$ cat src/rtl/reset_controller.sv
// ---------------------------------------------------------------------------
// reset_controller
//
// Purpose:
//   Central reset/game-over sequencer for the game logic. The raw reset
//   push-button is synchronised and debounced. A debounced press produces a
//   stretched gameReset pulse. Collision flags from the game move the
//   controller into a game-over state that latches which source caused it.
//   Game-over is left by a press, or on a timeout when AUTO_RESTART is set.
//
// Ports:
//   clock       in   system clock, everything on the rising edge
//   reset       in   synchronous active-high controller reset
//   resetHW     in   raw asynchronous push-button, active-low (1 = released)
//   collision   in   [NUM_SOURCES] per-source collision flags, active-high
//   gameReset   out  active-high stretched reset to the game logic
//   gameOver    out  high while the controller is in game-over
//   cause       out  [NUM_SOURCES] collision bits latched on game-over entry
//   resetCount  out  [8] number of completed reset pulses, wraps 255 -> 0
// ---------------------------------------------------------------------------
module reset_controller #(
  parameter int NUM_SOURCES     = 2,
  parameter int DEBOUNCE_CYCLES = 500000,
  parameter int PULSE_CYCLES    = 16,
  parameter int AUTO_RESTART    = 0,
  parameter int GAMEOVER_CYCLES = 50000000
) (
  input  logic                   clock,
  input  logic                   reset,
  input  logic                   resetHW,
  input  logic [NUM_SOURCES-1:0] collision,
  output logic                   gameReset,
  output logic                   gameOver,
  output logic [NUM_SOURCES-1:0] cause,
  output logic [7:0]             resetCount
);

  // Counter widths sized to hold their largest terminal count.
  localparam int DEB_W   = $clog2(DEBOUNCE_CYCLES + 1);
  localparam int PULSE_W = $clog2(PULSE_CYCLES + 1);
  localparam int GO_W    = $clog2(GAMEOVER_CYCLES + 1);

  // Terminal values: each counter stops one short of its cycle count because
  // the transition itself happens on the final counted edge.
  localparam logic [DEB_W-1:0]   DEB_LAST   = DEB_W'(DEBOUNCE_CYCLES - 1);
  localparam logic [PULSE_W-1:0] PULSE_LAST = PULSE_W'(PULSE_CYCLES - 1);
  localparam logic [GO_W-1:0]    GO_LAST    = GO_W'(GAMEOVER_CYCLES - 1);

  typedef enum logic [1:0] {
    RESET_PULSE = 2'd0,
    RUN         = 2'd1,
    GAME_OVER   = 2'd2
  } state_t;

  // -------------------------------------------------------------------------
  // Button synchroniser. Both flops reset to the released level so that a
  // controller reset never looks like a press.
  // -------------------------------------------------------------------------
  logic sync1_q;
  logic sync2_q;

  always_ff @(posedge clock) begin
    if (reset) begin
      sync1_q <= 1'b1;
      sync2_q <= 1'b1;
    end else begin
      sync1_q <= resetHW;
      sync2_q <= sync1_q;
    end
  end

  // -------------------------------------------------------------------------
  // Debouncer. The accepted level only follows the synchronised level after
  // it has disagreed for DEBOUNCE_CYCLES consecutive cycles; any agreement
  // in between starts the count again from zero.
  // -------------------------------------------------------------------------
  logic             debLevel_q;
  logic             debLevel_d;
  logic [DEB_W-1:0] debCnt_q;
  logic [DEB_W-1:0] debCnt_d;
  logic             pressEvent_q;

  always_comb begin
    debLevel_d = debLevel_q;
    debCnt_d   = '0;
    if (sync2_q != debLevel_q) begin
      if (debCnt_q == DEB_LAST) begin
        debLevel_d = sync2_q;
        debCnt_d   = '0;
      end else begin
        debCnt_d = debCnt_q + 1'b1;
      end
    end
  end

  // The press event is high for exactly the first cycle in which the accepted
  // level reads 0; a release produces nothing.
  always_ff @(posedge clock) begin
    if (reset) begin
      debLevel_q   <= 1'b1;
      debCnt_q     <= '0;
      pressEvent_q <= 1'b0;
    end else begin
      debLevel_q   <= debLevel_d;
      debCnt_q     <= debCnt_d;
      pressEvent_q <= debLevel_q & ~debLevel_d;
    end
  end

  // -------------------------------------------------------------------------
  // Controller state and counters.
  // -------------------------------------------------------------------------
  state_t                 state_q;
  state_t                 state_d;
  logic [PULSE_W-1:0]     pulseCnt_q;
  logic [PULSE_W-1:0]     pulseCnt_d;
  logic [GO_W-1:0]        goCnt_q;
  logic [GO_W-1:0]        goCnt_d;
  logic [NUM_SOURCES-1:0] cause_q;
  logic [NUM_SOURCES-1:0] cause_d;
  logic [7:0]             resetCount_q;
  logic [7:0]             resetCount_d;
  logic                   gameReset_q;
  logic                   gameReset_d;
  logic                   gameOver_q;
  logic                   gameOver_d;

  // Next-state logic. The pulse runs to completion regardless of presses or
  // collisions. In RUN a press takes priority over a simultaneous collision.
  // In game-over further collisions are ignored so the first cause is kept.
  always_comb begin
    state_d      = state_q;
    pulseCnt_d   = pulseCnt_q;
    goCnt_d      = goCnt_q;
    cause_d      = cause_q;
    resetCount_d = resetCount_q;

    case (state_q)
      RESET_PULSE: begin
        cause_d = '0;
        goCnt_d = '0;
        if (pulseCnt_q == PULSE_LAST) begin
          state_d      = RUN;
          pulseCnt_d   = '0;
          resetCount_d = resetCount_q + 1'b1;
        end else begin
          pulseCnt_d = pulseCnt_q + 1'b1;
        end
      end

      RUN: begin
        pulseCnt_d = '0;
        goCnt_d    = '0;
        if (pressEvent_q) begin
          state_d = RESET_PULSE;
          cause_d = '0;
        end else if (|collision) begin
          state_d = GAME_OVER;
          cause_d = collision;
        end
      end

      GAME_OVER: begin
        pulseCnt_d = '0;
        if (pressEvent_q) begin
          state_d = RESET_PULSE;
          cause_d = '0;
          goCnt_d = '0;
        end else if (AUTO_RESTART != 0) begin
          if (goCnt_q == GO_LAST) begin
            state_d = RESET_PULSE;
            cause_d = '0;
            goCnt_d = '0;
          end else begin
            goCnt_d = goCnt_q + 1'b1;
          end
        end
      end

      default: begin
        state_d    = RESET_PULSE;
        pulseCnt_d = '0;
        goCnt_d    = '0;
        cause_d    = '0;
      end
    endcase

    // Outputs are decoded from the next state so that they change on the
    // same edge as the state register.
    gameReset_d = (state_d == RESET_PULSE);
    gameOver_d  = (state_d == GAME_OVER);
  end

  // State register. A controller reset drops everything back to the start of
  // a fresh, full-length pulse.
  always_ff @(posedge clock) begin
    if (reset) begin
      state_q      <= RESET_PULSE;
      pulseCnt_q   <= '0;
      goCnt_q      <= '0;
      cause_q      <= '0;
      resetCount_q <= '0;
      gameReset_q  <= 1'b1;
      gameOver_q   <= 1'b0;
    end else begin
      state_q      <= state_d;
      pulseCnt_q   <= pulseCnt_d;
      goCnt_q      <= goCnt_d;
      cause_q      <= cause_d;
      resetCount_q <= resetCount_d;
      gameReset_q  <= gameReset_d;
      gameOver_q   <= gameOver_d;
    end
  end

  assign gameReset  = gameReset_q;
  assign gameOver   = gameOver_q;
  assign cause      = cause_q;
  assign resetCount = resetCount_q;

endmodule

$ cat config.mk
export PLATFORM = ihp-sg13g2
export DESIGN_NAME = reset_controller
export DESIGN_NICKNAME = d
export VERILOG_FILES = /design/src/rtl/reset_controller.sv
export SDC_FILE = /design/constraint.sdc
export NUM_CORES = 1
export LEC_CHECK = 0
export BUFFER_PORTS_ARGS = -buffer_cell sg13g2_buf_2
export CAP_MARGIN = 15
export CORE_MARGIN = 20
export CORE_UTILIZATION = 41
export CTS_CLUSTER_DIAMETER = 120
export CTS_CLUSTER_SIZE = 8
export DETAILED_ROUTE_END_ITERATION = 7
export PLACE_DENSITY = 0.66
export SYNTH_ARGS = -nofsm -noshare
export SYNTH_HDL_FRONTEND = slang
export SYNTH_SLANG_ARGS = --single-unit
$ cat constraint.sdc
create_clock -name clock -period 1.2 [get_ports clock]
set_clock_uncertainty 0.1 [all_clocks]
set_input_delay 0 -clock clock [delete_from_list [all_inputs] [get_ports clock]]
set_output_delay 0 -clock clock [all_outputs]
set_load 0.05 [all_outputs]
# After elaboration in Yosys (flattened, before gate mapping)
# Cells that the tools add are included.
# Widths: inputs -> output; s select.
# word_totals
elab_cells	44
regBits	42
input_bits	5
out_inout_bits	12
# op_classes
reduce_logical	7
mux	11
n_addsub	3
n_eq_ne	8
bitwise_logic	4
# op_table
op	n
$add 19x1->19 const B	1
$eq 19x19->1 const B	1
$mux 2	7
$add 8x1->8 const B	1
$pmux 2 s3	1
$reduce_or 3->1	2
$add 5x1->5 const B	1
$eq 5x4->1 const B	1
$eq 2x2->1 const B	2
$logic_not 2->1	2
$pmux 2 s2	1
$reduce_and 2->1	2
$ne 3x3->1 const B	1
$not 1->1	3
$eq 2x1->1 const B	1
$mux 1	2
$ne 2x2->1 const B	1
$reduce_or 2->1	1
$and 1x1->1	1
$ne 1x1->1	1

# Depth between registers and ports, before layout
# logic_depth
depth_word	5
depth_mapped	5
mapped_depth_nobuf	4

# Worst setup path after synthesis
# OpenSTA, ideal clock, no wires.
# synth_timing
path_kind	flip-flop to flip-flop
start	reg debCnt_q[1]
end	reg debCnt_q[17]
n_path_buf	1
arrival_ns	0.959
setup_ns	0.140
required_ns	0.960
slack_ns	0.001
period_less_slack_ns	1.199
stages_incl_launch_ff	6
cell_sequence	dfrbpq_1 -> nand4_1 -> buf_2 -> nor4_2 -> mux2_1 -> nor4_1
# synth_via
elab_chain_len	2
# synth_rtl
element	line_no	rtl
start: declaration	79	logic [DEB_W-1:0] debCnt_q;
start signal: assignment	105	debCnt_q <= debCnt_d;
parallel branches: the longest is 2 deep, another holds $add 19x1->19	--	
# Several ways; the timed one is not identified.
# A chain may end at the register's enable or synchronous reset.

# Worst setup path in the final report
# layout_timing
start	reg debCnt_q[16]
end	reg debLevel_q
# layout_via
elab_chain_len	3
# layout_rtl
element	line_no	rtl
$eq 19x19->1	87	if (debCnt_q == DEB_LAST) begin
$mux 1	87	
$mux 1	86	if (sync2_q != debLevel_q) begin
end signal: assignment	104	debLevel_q <= debLevel_d;
end: declaration	77	logic debLevel_q;
# Every way passes these cells.

==> flow_summary.json <==
{
  "grt_max_degree": 9,
  "yosysWarningCount": 1,
  "yosys.area_share.simple": 0.2559,
  "drc": 0,
  "drive_above_1_share": 0.1743,
  "synthDistinctLibCells": 26,
  "yosys-top-cells-count": "41 x dfrbpq_1, 23 x nor3_1, 22 x nor2_1, 22 x xnor2_1",
  "drtPass1Iterations": 4,
  "worstMarginPinSlew_ns": 0.2257,
  "gr-usage-metal3": 0.06794,
  "grt_usage": 0.04443,
  "antenna_found_initial": 0,
  "finalSetupViolCount": 1,
  "num_tap_cells": 0,
  "path_class": "register to register",
  "fin_cells": 304,
  "slew_violations": 0,
  "grt-ovfl-total": 0,
  "power_mw": 2.513,
  "ir_drop_mv": 5.544,
  "synth_comb_area_leader": "simple AND/OR/NAND/NOR gates",
  "clk_path_buf_depth": 2,
  "setup-tns-final_ns": -0.01971,
  "min_period_ns": 1.220,
  "syn_area_per_cell_um2": 18.15,
  "num_rows": 24,
  "drv_fanout": 0,
  "synthTopCellsByArea": "dfrbpq_1 56%, xnor2_1 8.9%, nor3_1 5.8%",
  "synth-seq-cells": 41,
  "cts_buffers": 9,
  "cts-root-buf": "buf_4",
  "start_util": 0.4255,
  "pin_count": 17,
  "num_vias": 1584,
  "grt_pass1_wl_mm": 9.057,
  "synth_mux_area_frac": 0.01010,
  "final_area_um2": 4592,
  "ant_nets": 0,
  "rsz0062_at_grt": "yes",
  "grt.busiest_layer": "Metal2",
  "synthCells": 198,
  "io_buffer_count": 16,
  "synth_compound_area_frac": 0.02623,
  "fin_ws_ns": -0.01971,
  "vias_per_cell": 5.211,
  "run_status": "finished, violations left",
  "yosysTopAreaCellShare": 0.5588,
  "cp_data_required_time_ns": 1.21,
  "wl_per_cell_um": 18.23,
  "area_delta_synth_final_pct": 27.76,
  "grt_use_metal2": 0.1160,
  "endpoint_kind": "register",
  "period_share": 1.016,
  "cp-start-kind": "register",
  "maxCapViolations": 0,
  "htree_levels": 3,
  "use_metal4": 0,
  "hold_class": "register to register",
  "max_freq_mhz": 819.9,
  "dieArea_um2": 17860,
  "cts_tree": "built",
  "synth_area_um2": 3594,
  "gp_congestion": 0.4688,
  "final_util": 0.5436,
  "die_w_um": 133.6,
  "clk_latency_ns": 0.23,
  "final_hold_viol_count": 0,
  "p_leak_nw": 257.9,
  "max_slew_margin": 0.9100,
  "grt_pass1_vias": 1651,
  "core_area_um2": 8448,
  "nFillCells": 473,
  "drt_iter0_drc": 82,
  "synth_most_common_cell": "dfrbpq_1",
  "clock_sinks": 41,
  "placed_area_um2": 4180,
  "dp.cells": 275,
  "wirelength_mm": 5.543,
  "crit_path_max_fanout": 4,
  "insertedDiodeCount": 0,
  "synthXorXnorAreaFrac": 0.1131,
  "yosysSeqAreaShare": 0.5588,
  "yosysTopAreaCell": "dfrbpq_1",
  "cp.arrival_ns": 1.23,
  "path_clk_slew_ns": 0.05,
  "die_height_um": 133.6,
  "nNetsFinal": 304,
  "synth_ff_type": "dfrbpq_1",
  "p_per_area_nw_per_um2": 547.2,
  "hpwl_mm": 3.881,
  "violations": "setup timing"
}
## stage by stage
step	setup WS (ns)	hold WS, ns
after floorplan	0.0008481	0.004714
after global placement	0.04058	0.06574
after detailed placement	0.01241	0.06627
after CTS	0.002822	0.1881
after global routing	-0.05639	0.1960
final	-0.01971	0.1849
## final timing paths
kind	start	to	slack [ns]	cells past startpoint
hold reg to reg	sync1_q	sync2_q	0.18	1
setup reg to reg	debCnt_q[16]	debLevel_q	-0.02	5
hold / removal	sync1_q	sync2_q	0.18	1
setup / recovery	debCnt_q[16]	debLevel_q	-0.02	5
## registers in the layout, indices dropped and copies added, names as in the netlist
signal,cells
debCnt_q,19
sync1_q,1
state_q,2
sync2_q,1
pressEvent_q,1
debLevel_q,1
gameReset,1
pulseCnt_q,5
cause,2
resetCount,8
## routing by layer
metal,part of all wire,wire [um]
Metal2,0.57,3140
Metal3,0.42,2330
Metal4,0.013,72
Metal5,0,0
## where the power goes
group	internal (mW)	switching, mW
sequential	1.84	0.00591
clock	0.293	0.315
combinational	0.0211	0.0344
total	2.16	0.356
## layout make-up
type	count	area (um2)	share of cell area
Timing Repair Buffer	58	506.2	0.1102
Multi-Input combinational cell	137	1537	0.3347
Clock buffer	9	130.6	0.02845
Tie cell	41	297.6	0.06480
Sequential cell	41	2023	0.4405
Clock inverter	7	38.10	0.008297
Inverter	11	59.88	0.01304
## critical path: stages (launching register included)
cell and delay [ns]:
dfrbpq_2 0.20, and3_1 0.16, nand3_1 0.12, nor4_2 0.21
buf_2 0.15, mux2_1 0.16
## kinds of logic (layout without fill, tap and decap cells)
| logic type | Yosys count | after routing |
|---|---|---|
| simple gates | 97 | 97 |
| flops | 41 | 41 |
| xor+xnor | 28 | 28 |
| buf+inv | 19 | 85 |
| compound gates | 10 | 10 |
| mux | 2 | 2 |
| other cells | 1 | 41 |
## cells in the final DEF (no fill, tap or decap), types with 7 or more instances in the layout
cell and n:
tiehi 41, dfrbpq_1 33, buf_1 30, buf_2 23
xnor2_1 22, nor2_1 21, nor3_1 20, inv_1 18
buf_4 10, dfrbpq_2 8, nand2_1 7, nand4_1 7
nand3_1 7, nor4_2 7
## timing repair
| item | CTS | global route |
|---|---|---|
| hold buffers | 4 | 0 |
| pin swaps | 0 | 9 |
| endpoints found under the setup margin | 1 | 20 |
| gates resized for setup | 2 | 23 |
| endpoints found under the hold margin | 13 | 0 |
| setup buffers | 0 | 9 |
(Power assumes the default switching activity.)
